File: src/rtl/kbd_pkg.sv
// Shared constants and types for the PS/2 keyboard text writer.
// Scan codes are PS/2 set 2.
package kbd_pkg;

  localparam int COLS   = 16;
  localparam int ROWS   = 4;
  localparam int ADDR_W = 6;

  localparam logic [7:0] BLANK = 8'h20;

  localparam logic [7:0] SC_EXT    = 8'hE0;
  localparam logic [7:0] SC_BRK    = 8'hF0;
  localparam logic [7:0] SC_LSHIFT = 8'h12;
  localparam logic [7:0] SC_RSHIFT = 8'h59;
  localparam logic [7:0] SC_BKSP   = 8'h66;
  localparam logic [7:0] SC_ENTER  = 8'h5A;
  localparam logic [7:0] SC_ESC    = 8'h76;

  typedef enum logic {
    ST_CLEAR,
    ST_IDLE
  } state_e;

  function automatic logic [7:0] pick(
    input logic       s,
    input logic [7:0] lo,
    input logic [7:0] hi
  );
    return s ? hi : lo;
  endfunction

endpackage

File: src/rtl/kbd_ascii_lut.sv
// Shift-aware PS/2 set-2 scan code to ASCII table.
// Unmapped codes return 8'h00.
module kbd_ascii_lut
  import kbd_pkg::*;
(
  input  logic [7:0] code,
  input  logic       shift,
  output logic [7:0] ascii
);

  always_comb begin
    ascii = 8'h00;
    case (code)
      8'h1C: ascii = pick(shift, "a", "A");
      8'h32: ascii = pick(shift, "b", "B");
      8'h21: ascii = pick(shift, "c", "C");
      8'h23: ascii = pick(shift, "d", "D");
      8'h24: ascii = pick(shift, "e", "E");
      8'h2B: ascii = pick(shift, "f", "F");
      8'h34: ascii = pick(shift, "g", "G");
      8'h33: ascii = pick(shift, "h", "H");
      8'h43: ascii = pick(shift, "i", "I");
      8'h3B: ascii = pick(shift, "j", "J");
      8'h42: ascii = pick(shift, "k", "K");
      8'h4B: ascii = pick(shift, "l", "L");
      8'h3A: ascii = pick(shift, "m", "M");
      8'h31: ascii = pick(shift, "n", "N");
      8'h44: ascii = pick(shift, "o", "O");
      8'h4D: ascii = pick(shift, "p", "P");
      8'h15: ascii = pick(shift, "q", "Q");
      8'h2D: ascii = pick(shift, "r", "R");
      8'h1B: ascii = pick(shift, "s", "S");
      8'h2C: ascii = pick(shift, "t", "T");
      8'h3C: ascii = pick(shift, "u", "U");
      8'h2A: ascii = pick(shift, "v", "V");
      8'h1D: ascii = pick(shift, "w", "W");
      8'h22: ascii = pick(shift, "x", "X");
      8'h35: ascii = pick(shift, "y", "Y");
      8'h1A: ascii = pick(shift, "z", "Z");
      8'h45: ascii = pick(shift, "0", ")");
      8'h16: ascii = pick(shift, "1", "!");
      8'h1E: ascii = pick(shift, "2", "@");
      8'h26: ascii = pick(shift, "3", "#");
      8'h25: ascii = pick(shift, "4", "$");
      8'h2E: ascii = pick(shift, "5", "%");
      8'h36: ascii = pick(shift, "6", "^");
      8'h3D: ascii = pick(shift, "7", "&");
      8'h3E: ascii = pick(shift, "8", "*");
      8'h46: ascii = pick(shift, "9", "(");
      8'h29: ascii = " ";
      8'h0E: ascii = pick(shift, 8'h60, "~");
      8'h4E: ascii = pick(shift, "-", "_");
      8'h55: ascii = pick(shift, "=", "+");
      8'h54: ascii = pick(shift, "[", "{");
      8'h5B: ascii = pick(shift, "]", "}");
      8'h5D: ascii = pick(shift, "\\", "|");
      8'h4C: ascii = pick(shift, ";", ":");
      8'h52: ascii = pick(shift, "'", "\"");
      8'h41: ascii = pick(shift, ",", "<");
      8'h49: ascii = pick(shift, ".", ">");
      8'h4A: ascii = pick(shift, "/", "?");
      default: ascii = 8'h00;
    endcase
  end

endmodule

File: src/rtl/kbd_text_writer.sv
// PS/2 byte stream to character-RAM writer with cursor,
// shift tracking, backspace/enter/esc and power-on clear.
module kbd_text_writer
  import kbd_pkg::*;
#(
  parameter int         COLS_P   = COLS,
  parameter int         ROWS_P   = ROWS,
  parameter int         ADDR_W_P = ADDR_W,
  parameter logic [7:0] BLANK_P  = BLANK
) (
  input  logic                clk,
  input  logic                reset,
  input  logic                scan_done_tick,
  input  logic [7:0]          scan_data,
  output logic                we,
  output logic [ADDR_W_P-1:0] write_address,
  output logic [7:0]          ram_in,
  output logic [ADDR_W_P-1:0] cursor,
  output logic                busy
);

  state_e              state_q, state_d;
  logic [ADDR_W_P-1:0] clr_cnt_q, clr_cnt_d;
  logic                we_q, we_d;
  logic [ADDR_W_P-1:0] addr_q, addr_d;
  logic [7:0]          data_q, data_d;
  logic [ADDR_W_P-1:0] cursor_q, cursor_d;
  logic                shift_l_q, shift_l_d;
  logic                shift_r_q, shift_r_d;
  logic                brk_q, brk_d;
  logic                ext_q, ext_d;
  logic                busy_q, busy_d;

  logic [7:0]          ascii;
  int                  row;

  kbd_ascii_lut u_lut (
    .code  (scan_data),
    .shift (shift_l_q | shift_r_q),
    .ascii (ascii)
  );

  always_comb begin
    state_d   = state_q;
    clr_cnt_d = clr_cnt_q;
    we_d      = 1'b0;
    addr_d    = addr_q;
    data_d    = data_q;
    cursor_d  = cursor_q;
    shift_l_d = shift_l_q;
    shift_r_d = shift_r_q;
    brk_d     = brk_q;
    ext_d     = ext_q;
    busy_d    = busy_q;
    row       = int'(cursor_q) / COLS_P;
    unique case (state_q)
      ST_CLEAR: begin
        we_d      = 1'b1;
        addr_d    = clr_cnt_q;
        data_d    = BLANK_P;
        clr_cnt_d = clr_cnt_q + 1'b1;
        cursor_d  = '0;
        busy_d    = 1'b1;
        if (clr_cnt_q == '1) state_d = ST_IDLE;
      end
      ST_IDLE: begin
        busy_d = 1'b0;
        if (scan_done_tick) begin
          priority case (1'b1)
            scan_data == SC_EXT: ext_d = 1'b1;
            scan_data == SC_BRK: brk_d = 1'b1;
            ext_q: begin
              ext_d = 1'b0;
              brk_d = 1'b0;
            end
            brk_q: begin
              brk_d = 1'b0;
              if (scan_data == SC_LSHIFT) shift_l_d = 1'b0;
              if (scan_data == SC_RSHIFT) shift_r_d = 1'b0;
            end
            scan_data == SC_LSHIFT: shift_l_d = 1'b1;
            scan_data == SC_RSHIFT: shift_r_d = 1'b1;
            scan_data == SC_BKSP: begin
              if (cursor_q != '0) begin
                cursor_d = cursor_q - 1'b1;
                we_d     = 1'b1;
                addr_d   = cursor_q - 1'b1;
                data_d   = BLANK_P;
              end
            end
            scan_data == SC_ENTER:
              cursor_d = ADDR_W_P'(((row + 1) % ROWS_P) * COLS_P);
            scan_data == SC_ESC: begin
              state_d   = ST_CLEAR;
              clr_cnt_d = '0;
              busy_d    = 1'b1;
            end
            default: begin
              if (ascii != 8'h00) begin
                we_d     = 1'b1;
                addr_d   = cursor_q;
                data_d   = ascii;
                cursor_d = cursor_q + 1'b1;
              end
            end
          endcase
        end
      end
      default: state_d = ST_CLEAR;
    endcase
  end

  always_ff @(posedge clk or negedge reset) begin
    if (!reset) begin
      state_q   <= ST_CLEAR;
      clr_cnt_q <= '0;
      we_q      <= 1'b0;
      addr_q    <= '0;
      data_q    <= BLANK_P;
      cursor_q  <= '0;
      shift_l_q <= 1'b0;
      shift_r_q <= 1'b0;
      brk_q     <= 1'b0;
      ext_q     <= 1'b0;
      busy_q    <= 1'b1;
    end else begin
      state_q   <= state_d;
      clr_cnt_q <= clr_cnt_d;
      we_q      <= we_d;
      addr_q    <= addr_d;
      data_q    <= data_d;
      cursor_q  <= cursor_d;
      shift_l_q <= shift_l_d;
      shift_r_q <= shift_r_d;
      brk_q     <= brk_d;
      ext_q     <= ext_d;
      busy_q    <= busy_d;
    end
  end

  assign we            = we_q;
  assign write_address = addr_q;
  assign ram_in        = data_q;
  assign cursor        = cursor_q;
  assign busy          = busy_q;

endmodule
File: config.mk
export PLATFORM = ihp-sg13g2
export DESIGN_NAME = kbd_text_writer
export DESIGN_NICKNAME = d
export VERILOG_FILES = /design/src/rtl/kbd_pkg.sv /design/src/rtl/kbd_ascii_lut.sv /design/src/rtl/kbd_text_writer.sv
export SDC_FILE = /design/constraint.sdc
export NUM_CORES = 1
export LEC_CHECK = 0
export BUFFER_PORTS_ARGS = -buffer_cell sg13g2_buf_2
export CAP_MARGIN = 20
export CELL_PAD_IN_SITES_DETAIL_PLACEMENT = 1
export CELL_PAD_IN_SITES_GLOBAL_PLACEMENT = 1
export CORE_MARGIN = 20
export CORE_UTILIZATION = 50
export DETAILED_ROUTE_END_ITERATION = 16
export HOLD_SLACK_MARGIN = 0.15
export PLACE_DENSITY = 0.95
export REMOVE_ABC_BUFFERS = 1
export SLEW_MARGIN = 40
export SYNTH_ARGS = -nofsm -noshare
export SYNTH_HDL_FRONTEND = slang
export SYNTH_SLANG_ARGS = --single-unit
export TNS_END_PERCENT = 5
File: constraint.sdc
create_clock -name clk -period 5.21 [get_ports clk]
set_input_delay 1.563 -clock clk [delete_from_list [all_inputs] [get_ports clk]]
set_output_delay 1.563 -clock clk [all_outputs]
set_load 0.005 [all_outputs]
* Yosys cells after proc, flatten, opt, wreduce, memory -nomap -nowiden
Cells that the tools add are included.
** Storage, ports and cells
- Register bits after elaboration :: 33
- Output and inout bits :: 22
** Cells by class
- $add $sub $neg :: 4
- Equal/unequal tests :: 74
- Muxes and demuxes :: 143
- Bitwise gates (word level) :: 5
- Reductions and logical operators :: 9
** Operators by type and width (count)
- $pmux 8 s48 :: 1
- $mux 6 :: 62
- $eq 8x6->1 const B :: 23
- $eq 8x7->1 const B :: 21
- $mux 8 :: 12
- $mux 5 :: 13
- $eq 8x5->1 const B :: 8
- $mux 1 :: 44
- $pmux 6 s2 :: 3
- $ne 2x2->1 const B :: 11
- $mux 7 :: 3
- $reduce_and 10->1 :: 2
- $eq 8x8->1 const B :: 2
- $pmux 8 s2 :: 1
- $add 6x1->6 const B :: 2
- $reduce_and 11->1 :: 1
- $eq 8x4->1 const B :: 1
- $reduce_bool 8->1 :: 1
- $reduce_and 7->1 :: 1
- $eq 6x6->1 const B :: 1
- $ne 3x3->1 const B :: 2
- $pmux 1 s2 :: 3
- $reduce_and 3->1 :: 2
- $reduce_and 6->1 :: 1
- other kinds (11) :: 14

* Logic depth before layout (Yosys ltp)
Gate-level depths: netlist of the first run.
- Depth in word-level cells :: 16
- Depth in mapped cells :: 13
- Depth with buffers taken out :: 8

* By module
From an unflattened synthesis of the first run, not the netlist that was laid out.
** Second synthesis, totals
- Cells, all modules :: 460
- Area total of the unflattened synthesis :: 6012.4 um2
** By module, submodules not included
- kbd_text_writer :: instances 1, cells each 212, area each 3536.3 um2, sequential area each 1616.6 um2
- kbd_ascii_lut :: instances 1, cells each 248, area each 2476.2 um2, sequential area each 0.0 um2

* Least setup slack after synthesis of the first run
No wires, ideal clock.
- Kind :: input port to flip-flop
- Start :: in scan_data[6]
- End :: reg addr_q[2] (netlist: write_address[2])
- Setup time :: 0.122 ns
- Arrival :: 3.036 ns
- Required time :: 5.088 ns
- Path slack :: 2.052 ns
- Stages :: 13
- Path buffers :: 5
- Cell sequence :: buf_16 > nor2b_2 > buf_8 > and2_1 > buf_8 > a221oi_1 > and4_1 > nand4_1 > buf_4 > o21ai_1 > buf_8 > mux2_1 > mux2_1
** Between the ends
- Cells in the longest elaborated chain, start to end :: 10
- Elaborated cells on any way between the ends :: 75
- Those cells by class :: 63 x eq/ne; 10 x mux; 2 x reduce/logical
** Ends and longest elaborated chain
- from (decl) :: line kbd_text_writer.sv:14 : input logic [7:0] scan_data,
- $eq 8x7->1 :: line kbd_text_writer.sv:83 : scan_data == SC_BKSP: begin
- $mux 6 (7 in series) :: line kbd_text_writer.sv:69 : priority case (1'b1)
- $mux 6 :: line kbd_text_writer.sv:68 : if (scan_done_tick) begin
- $pmux 6 s2 :: line kbd_text_writer.sv:56 : unique case (state_q)
- to (signal assigned) :: line kbd_text_writer.sv:130 : addr_q <= addr_d;
- to (decl) :: line kbd_text_writer.sv:25 : logic [ADDR_W_P-1:0] addr_q, addr_d;
Parallel ways exist; a longest one is shown, timed or not. The select of a mux whose other input is x is not followed.
A chain may end at the register's enable or synchronous reset.

* Worst setup path after layout of the first run
- Start :: in scan_data[0]
- End :: reg addr_q[1] (netlist: write_address[1])
Same word-level chain as after synthesis.

==> results of run 1 <==
==> path summary, 6_finish.rpt <==
path / slack [ns] / cells after the start / to / startpoint
min reg2reg: 0.31 / 2 / clr_cnt_q[5] / clr_cnt_q[5]
min in group asynchronous: 1.57 / 1 / cursor[5] / reset
max: 1.29 / 12 / write_address[1] / scan_data[0]
min: 0.31 / 2 / clr_cnt_q[5] / clr_cnt_q[5]
max reg2reg: 3.27 / 8 / write_address[1] / cursor[2]
max in group asynchronous: 3.14 / 3 / brk_q / reset
==> logic make-up after synthesis <==
| kind of cell | synth area share, % |
|---|---|
| AND/OR/NAND/NOR | 39.1 |
| multiplexers | 3.87 |
| buffers and inverters | 10.3 |
| XOR/XNOR | 3.10 |
| AO/OA/AOI/OAI | 15.6 |
| other | 0.129 |
| flip-flops | 27.9 |
==> metrics by stage <==
| stage | setup WS (ns) | util [%] |
|---|---|---|
| after floorplan | 1.70 | - |
| after global placement | 1.43 | 52.5 |
| after detailed placement | 1.14 | 52.5 |
| after CTS | 1.38 | 53.7 |
| after global routing | 1.15 | 53.7 |
| final | 1.29 | 53.7 |
==> per-layer routing <==
metal | track usage (%) | vias up | routed length [um]
Metal4 | 0.606 | 12 | 1160
Metal1 | - | 1665 | -
Metal2 | 26.1 | 1726 | 7660
Metal3 | 14.2 | 246 | 6270
Metal5 | 0 | - | 98
==> cell usage after synthesis (all sizes together) <==
cell and number:
nand3b 4, a22oi 7, a221oi 8, tielo 1, nand3 27, nor3 22
and2 13, o21ai 44, mux2 12, nand2 52, dfrbpq 32, nor4 12
or2 10, nand2b 21, a21o 3, nand4 24, and3 1, xor2 5
inv 15, or4 2, nor2 39, xnor2 7, buf 44, and4 2
a21oi 27, nor2b 18
==> worst min-delay path, delay by kind of cell, from the launching register on <==
kind             cells  cell delay, ns
flip-flops           1            0.20
AND/OR/NAND/NOR      1            0.04
AO/OA/AOI/OAI        1            0.04
==> sequential cells by signal, indices dropped and copies added, names as in the netlist <==
signal	flops
ram_in	7
clr_cnt_q	6
cursor	6
write_address	6
brk_q	1
busy	1
ext_q	1
shift_l_q	1
shift_r_q	1
state_q	1
we	1
==> layout make-up <==
cell class                 count  area [um^2]
timing repair buffer          66          535
inverter                      15         83.5
multi-input combinational    360         3470
sequential                    32         1570
fill                         842         4990
tie                            1         7.26
clock buffer                   9          131
==> power by group <==
group | total, mW | switching [mW] | internal [mW]
clock network | 0.119 | 0.0560 | 0.0630
logic | 0.230 | 0.125 | 0.104
registers | 0.475 | 0.0454 | 0.430
==> impl_metrics.env, run 1 <==
export IMPL_hold_worst_slack_ns=0.311
export IMPL_finalSetupViolCount=0
export IMPL_grtUsageTotal_pct=9.83
export IMPL_status="complete, no violations"
export IMPL_core_area_um2=10800
export IMPL_tap_cell_count=0
export IMPL_yosysTopAreaCell="dfrbpq_1"
export IMPL_synth_cell_types=34
export IMPL_avgSynthCellArea_um2=12.4
export IMPL_cts_buffer_depth=2
export IMPL_gr_total_overflow=0
export IMPL_ios=33
export IMPL_drt_iter0_markers=385
export IMPL_layout_cells_most_common="nand2_1"
export IMPL_end_kind="register"
export IMPL_cp_cell_sequence="buf_2 -> buf_1 -> buf_1 -> nor2b_1 -> nand4_1 -> nand4_1 -> nor3_1 -> nand4_1 -> o21ai_1 -> buf_1 -> mux2_1 -> mux2_1"
export IMPL_drive_gt1_share_pct=9.11
export IMPL_netlist_instances=452
export IMPL_peakVddDrop_mv=1.49
export IMPL_dp_cells=474
export IMPL_cts_buffers=9
export IMPL_cts_sinks=32
export IMPL_cp_required_ns=5.31
export IMPL_rows=27
export IMPL_cts_setup_buffers=0
export IMPL_finClkSkew_ns=0.00620
export IMPL_cp_top_family="simple AND/OR/NAND/NOR gates"
export IMPL_power_total_uw=824
export IMPL_fmax_ghz=0.255
export IMPL_port_buffers=31
export IMPL_fp_dieH_um=146
export IMPL_drv_slew=0
export IMPL_fin_area_um2=5790
export IMPL_synth_cell_area_um2=5620
export IMPL_synth_top_area_share_pct=27.9
export IMPL_start_util_pct=52.1
export IMPL_insertion_delay_ns=0.22
export IMPL_cp_slowest_cell="o21ai_1"
export IMPL_drv_fanout=0
export IMPL_yosysSeqAreaShare_pct=27.9
export IMPL_clk_pin_slew_ns=0.04
export IMPL_ctsHoldBuffers=0
export IMPL_finalCriticalPeriod_ns=3.92
export IMPL_timing_setup_tns_ns=0
export IMPL_ys_top_cells_by_area="dfrbpq_1 28%, o21ai_1 7.1%, nand2_1 6.7%"
export IMPL_grt_antenna_before_repair=0
export IMPL_mostFrequentLayoutCells="52 x nand2_1, 44 x o21ai_1, 38 x nor2_1, 35 x buf_1, 32 x dfrbpq_1"
export IMPL_diodes=0
export IMPL_first_pass_iters=4
export IMPL_cp_num_buf_inv=4
export IMPL_fin_crit_sh_pct=75.3
export IMPL_viasPerCell=7.55
export IMPL_htreeDepth=3
export IMPL_ctsResizeCount=0
export IMPL_syn2layout_area_growth_pct=3.04
export IMPL_final_nets=496
export IMPL_synth_seq_cells=32
export IMPL_gp_congestion=0.590
export IMPL_grt_max_degree=9
export IMPL_cts_tree="built"
export IMPL_place_hpwl_um=12200
export IMPL_grt_pass1_wl_um=24200
export IMPL_hold_class="reg2reg"
export IMPL_via_count=3649
export IMPL_finalHoldViolations=0
export IMPL_worst_setup_path_type="in2reg"
export IMPL_synth_warnings=1
export IMPL_dpl_cell_area_um2=5660
export IMPL_pwr_density_cell_nw_per_um2=142
export IMPL_drv_cap=0
export IMPL_power_leakage_nw=277
export IMPL_rsz0062_at_grt="no"
export IMPL_ant_nets=0
export IMPL_layoutNonFillerInstCount=483
export IMPL_die_w_um=146
export IMPL_wire_per_inst_um=31.4
export IMPL_drc=0
export IMPL_critPathLaunchType="input port"
export IMPL_crit_path_max_fanout=8
export IMPL_worst_pin_slew_ns=0.505
export IMPL_cp_arrival_ns=4.02
export IMPL_cts_root_buf="buf_4"
export IMPL_drt_total_wl_um=15200
export IMPL_die_area_um2=21300
export IMPL_slowest_delay_ns=0.41
export IMPL_relSlewSlack_pct=79.9
export IMPL_grt_pass1_vias=3535
No activity file was read; power rests on OpenSTA's default activity.
==> inputs of run 2 (changes only) <==
--- a/config.mk
+++ b/config.mk
@@ -10,10 +10,10 @@
 export CELL_PAD_IN_SITES_DETAIL_PLACEMENT = 1
 export CELL_PAD_IN_SITES_GLOBAL_PLACEMENT = 1
 export CORE_MARGIN = 20
-export CORE_UTILIZATION = 50
+export CORE_UTILIZATION = 42
 export DETAILED_ROUTE_END_ITERATION = 16
 export HOLD_SLACK_MARGIN = 0.15
-export PLACE_DENSITY = 0.95
+export PLACE_DENSITY = 0.87
 export REMOVE_ABC_BUFFERS = 1
 export SLEW_MARGIN = 40
 export SYNTH_ARGS = -nofsm -noshare
==> constraint.sdc (replaced) <==
create_clock -name clk -period 3.4 [get_ports clk]
set_input_delay 1.02 -clock clk [delete_from_list [all_inputs] [get_ports clk]]
set_output_delay 1.02 -clock clk [all_outputs]
set_load 0.005 [all_outputs]
==> impl_metrics.env, run 2 (synthesis gave the netlist of run 1 again) <==
export IMPL_status="complete, no violations"
export IMPL_wire_per_inst_um=29.4
export IMPL_drive_gt1_share_pct=9.39
export IMPL_ctsResizeCount=0
export IMPL_reg2regPathDepth=8
export IMPL_power_switching_uw=332
export IMPL_cp_required_ns=3.50
export IMPL_final_nets=503
export IMPL_grt_max_degree=9
export IMPL_fin_crit_sh_pct=85.6
export IMPL_layout_cells_most_common="nand2_1"
export IMPL_power_total_mw=1.25
export IMPL_drv_slew=0
export IMPL_grt_antenna_before_repair=0
export IMPL_gp_congestion=0.497
export IMPL_peakVddDrop_mv=2.80
export IMPL_relSlewSlack_pct=81.3
export IMPL_timing_setup_tns_ns=0
export IMPL_hold_path_depth=2
export IMPL_finalCriticalPeriod_ns=2.91
export IMPL_critPathLaunchType="input port"
export IMPL_gr_total_overflow=0
export IMPL_grt_pass1_vias=3456
export IMPL_clk_pin_slew_ns=0.04
export IMPL_pwr_share_comb_pct=27.5
export IMPL_grt_pass1_wl_um=22900
export IMPL_finClkSkew_ns=0.00281
export IMPL_htreeDepth=3
export IMPL_start_util_pct=44.5
export IMPL_cp_slowest_cell="nand4_1"
export IMPL_fmax_ghz=0.343
export IMPL_die_w_um=156
export IMPL_diodes=0
export IMPL_tap_cell_count=0
export IMPL_mostFrequentLayoutCells="52 x nand2_1, 44 x o21ai_1, 40 x buf_1, 38 x nor2_1, 33 x buf_2"
export IMPL_ios=33
export IMPL_drv_cap=0
export IMPL_sw_frac_of_total_pct=26.6
export IMPL_die_area_um2=24200
export IMPL_drv_fanout=0
export IMPL_grtUsageTotal_pct=8.19
export IMPL_largest_reg_flops=7
export IMPL_rows=29
export IMPL_worst_pin_slew_ns=0.469
export IMPL_cts_root_buf="buf_4"
export IMPL_nFillCells=977
export IMPL_ant_nets=0
export IMPL_viasPerCell=7.05
export IMPL_first_pass_iters=4
export IMPL_pwr_density_cell_nw_per_um2=214
export IMPL_cts_buffer_depth=2
export IMPL_ctsHoldBuffers=0
export IMPL_power_leakage_nw=392
export IMPL_drt_total_wl_um=14400
export IMPL_cp_cell_sequence="buf_2 -> buf_1 -> nor2b_1 -> buf_1 -> nand4_1 -> nor2_1 -> o21ai_1 -> buf_2 -> buf_1 -> o21ai_1 -> o21ai_1"
export IMPL_core_area_um2=12600
export IMPL_hold_class="reg2reg"
export IMPL_finalHoldViolations=0
export IMPL_finalSetupViolCount=0
export IMPL_cts_buffers=9
export IMPL_cp_arrival_ns=3.01
export IMPL_drc=0
export IMPL_port_buffers=31
export IMPL_via_count=3455
export IMPL_syn2layout_area_growth_pct=4.00
export IMPL_rsz0062_at_grt="no"
export IMPL_slowest_delay_ns=0.36
export IMPL_cts_tree="built"
export IMPL_insertion_delay_ns=0.22
export IMPL_cts_sinks=32
export IMPL_hold_worst_slack_ns=0.305
export IMPL_p_int_uw=916
export IMPL_cts_setup_buffers=0
export IMPL_crit_path_max_fanout=8
export IMPL_seqPwrFrac_pct=58.1
export IMPL_end_kind="register"
export IMPL_drt_iter0_markers=350
export IMPL_place_hpwl_um=11700
export IMPL_worst_setup_path_type="in2reg"
export IMPL_fp_dieH_um=156
export IMPL_p_clk_share_pct=14.4
[run 2: cell types whose count changed in the layout (fill, tap and decap cells not counted), sizes merged]
cell / previous run / this run
buf: 75 / 82
[run 2: layout make-up]
| cell class | count | area [um^2] | area share, % |
|---|---|---|---|
| Clock buffer | 9 | 131 | 2.24 |
| Sequential cell | 32 | 1570 | 26.8 |
| Tie cell | 1 | 7.26 | 0.124 |
| Inverter | 15 | 83.5 | 1.43 |
| Multi-Input combinational cell | 360 | 3470 | 59.3 |
| Timing Repair Buffer | 73 | 590 | 10.1 |
[run 2: worst max-delay path: cells and delay by family]
| family | cells | cell delay, ns |
|---|---|---|
| AOI/OAI and AO/OA | 3 | 0.39 |
| buffers and inverters | 5 | 0.78 |
| and+or+nand+nor | 3 | 0.82 |
[run 2: metrics by stage]
stage	util [%]	instance area, um^2	cells	setup WS (ns)
CTS	46.3	5840	490	0.575
global placement	45.2	5710	481	0.451
floorplan	-	5120	408	0.433
global route	46.3	5840	490	0.349
detailed placement	45.2	5710	481	0.353
finish	46.3	5840	490	0.488
[run 2: path summary, 6_finish.rpt]
check                                  start          endpoint  slack [ns]
worst max-delay path            scan_data[1]  write_address[5]        0.49
worst min-delay path               ram_in[5]         ram_in[5]        0.31
worst max register to register     cursor[0]  write_address[5]        1.72
worst min register to register     ram_in[5]         ram_in[5]        0.31
max in group asynchronous              reset             ext_q        1.87
min in group asynchronous              reset         cursor[5]        1.01
[run 2: per-layer routing]
metal	track usage (%)	wire, um	vias up
Metal1	-	-	1676
Metal2	21.7	7590	1648
Metal3	12.1	6100	131
Metal4	0.210	711	0
Metal5	0	0	-
[run 2: power by group through the flow]
| stage | registers, mW | clock network (mW) | logic [mW] |
|---|---|---|---|
| global placement | 0.728 | 0 | 0.328 |
| detailed placement | 0.732 | 0 | 0.344 |
| CTS | 0.727 | 0.185 | 0.347 |
| global route | 0.737 | 0.197 | 0.381 |
| finish | 0.725 | 0.180 | 0.344 |
| floorplan | 0.720 | 0 | 0.186 |
==> inputs of run 3 (changes only) <==
--- a/config.mk
+++ b/config.mk
@@ -14,7 +14,6 @@
 export DETAILED_ROUTE_END_ITERATION = 16
 export HOLD_SLACK_MARGIN = 0.15
 export PLACE_DENSITY = 0.87
-export REMOVE_ABC_BUFFERS = 1
 export SLEW_MARGIN = 40
 export SYNTH_ARGS = -nofsm -noshare
 export SYNTH_HDL_FRONTEND = slang
==> impl_metrics.env, run 3 (synthesis gave the netlist of run 1 again) <==
export IMPL_start_util_pct=44.5
export IMPL_core_area_um2=12600
export IMPL_first_pass_iters=4
export IMPL_dp_cells=484
export IMPL_drive_gt1_share_pct=9.13
export IMPL_critPathLaunchType="input port"
export IMPL_grt_antenna_before_repair=0
export IMPL_pwr_density_cell_nw_per_um2=213
export IMPL_drt_total_wl_um=14600
export IMPL_ios=33
export IMPL_insertion_delay_ns=0.21
export IMPL_layout_cells_most_common="nand2_1"
export IMPL_via_count=3494
export IMPL_peakVddDrop_mv=3.07
export IMPL_cts_buffer_depth=2
export IMPL_drv_fanout=0
export IMPL_ctsHoldBuffers=0
export IMPL_port_buffers=31
export IMPL_cp_cell_sequence="buf_2 -> buf_1 -> buf_1 -> or2_1 -> a21o_1 -> a21oi_1 -> nor3_1 -> nand4_1 -> o21ai_1 -> buf_1 -> mux2_1 -> mux2_1"
export IMPL_crit_path_max_fanout=8
export IMPL_mostFrequentLayoutCells="52 x nand2_1, 44 x o21ai_1, 44 x buf_1, 38 x nor2_1"
export IMPL_drv_cap=0
export IMPL_ctsResizeCount=0
export IMPL_finalHoldViolations=0
export IMPL_rsz0062_at_grt="no"
export IMPL_cp_num_buf_inv=4
export IMPL_cp_required_ns=3.49
export IMPL_grt_pass1_vias=3522
export IMPL_drt_iter0_markers=216
export IMPL_fmax_ghz=0.330
export IMPL_viasPerCell=7.09
export IMPL_grt_max_degree=9
export IMPL_nFillCells=990
export IMPL_cts_buffers=9
export IMPL_fp_dieH_um=156
export IMPL_rows=29
export IMPL_cts_tree="built"
export IMPL_hold_class="reg2reg"
export IMPL_clk_pin_slew_ns=0.04
export IMPL_syn2layout_area_growth_pct=4.36
export IMPL_synth_fp_nets=463
export IMPL_htreeDepth=3
export IMPL_gr_total_overflow=0
export IMPL_cts_root_buf="buf_4"
export IMPL_die_w_um=156
export IMPL_worst_pin_slew_ns=0.455
export IMPL_drv_slew=0
export IMPL_cp_slowest_cell="o21ai_1"
export IMPL_drc=0
export IMPL_power_leakage_nw=392
export IMPL_place_hpwl_um=12000
export IMPL_cts_setup_buffers=0
export IMPL_gp_congestion=0.533
export IMPL_seqCellArea_um2=1570
export IMPL_slowest_delay_ns=0.26
export IMPL_end_kind="register"
export IMPL_layoutNonFillerInstCount=493
export IMPL_largest_reg_flops=7
export IMPL_cp_top_family="buffers and inverters"
export IMPL_wire_per_inst_um=29.7
export IMPL_grtUsageTotal_pct=8.22
export IMPL_hold_worst_slack_ns=0.310
export IMPL_tap_cell_count=0
export IMPL_cts_sinks=32
export IMPL_grt_pass1_wl_um=23100
export IMPL_final_nets=506
export IMPL_finalCriticalPeriod_ns=3.03
export IMPL_worst_setup_path_type="in2reg"
export IMPL_timing_setup_tns_ns=0
export IMPL_finalSetupViolCount=0
export IMPL_crit_top_cell="buf_1"
export IMPL_diodes=0
export IMPL_fin_crit_sh_pct=89.2
export IMPL_ant_nets=0
export IMPL_multi_input_area_um2=3470
export IMPL_relSlewSlack_pct=81.9
export IMPL_finClkSkew_ns=0.00405
export IMPL_status="complete, no violations"
export IMPL_cp_arrival_ns=3.13
export IMPL_die_area_um2=24200
[run 3: cell types whose count changed in the layout (fill, tap and decap cells not counted), sizes merged]
cell / previous run / this run
buf: 82 / 85
[run 3: final timing paths]
| path | from | to | slack (ns) | cells after the start |
|---|---|---|---|---|
| max | scan_data[3] | write_address[1] | 0.37 | 12 |
| min | ram_in[5] | ram_in[5] | 0.31 | 2 |
| max reg2reg | cursor[0] | write_address[1] | 1.74 | 7 |
| min reg2reg | ram_in[5] | ram_in[5] | 0.31 | 2 |
| max in group asynchronous | reset | write_address[5] | 1.78 | 4 |
| min in group asynchronous | reset | write_address[3] | 1.01 | 1 |
[run 3: stage by stage]
step                      setup slack (ns)  power, mW  area (um^2)  util [%]
after floorplan                      0.785      0.941         5620         -
after global routing                 0.193       1.32         5860      46.4
after CTS                            0.415       1.26         5860      46.4
after detailed placement             0.197       1.08         5730      45.4
final                                0.367       1.25         5860      46.4
after global placement               0.272       1.06         5730      45.4
[run 3: power by group]
| group | total, mW | switching [mW] | internal [mW] |
|---|---|---|---|
| sequential | 0.726 | 0.0669 | 0.659 |
| combinational | 0.346 | 0.184 | 0.161 |
| clock | 0.179 | 0.0825 | 0.0966 |
[run 3: final cells by class]
type / instances / share of cell area, %
multi-input cells: 360 / 59.1
repair buffers: 76 / 10.4
flip-flops and latches: 32 / 26.7
tie cells: 1 / 0.124
inverters: 15 / 1.42
clock buffers: 9 / 2.23
[run 3: worst reg2reg max path: stages (launching register included)]
cell and delay, ns:
dfrbpq_1 0.24, nor3_1 0.27, and2_1 0.17, nor2_1 0.06, o21ai_1 0.22, buf_1 0.25, mux2_1 0.21, mux2_1 0.12
[run 3: routing by layer]
| layer | track usage [%] | wire, um | vias up | share of wire [%] |
|---|---|---|---|---|
| Metal5 | 0 | 79 | - | 0.54 |
| Metal3 | 11.9 | 6080 | 151 | 42 |
| Metal2 | 22.0 | 7560 | 1670 | 52 |
| Metal4 | 0.248 | 917 | 4 | 6.3 |
| Metal1 | - | - | 1669 | - |
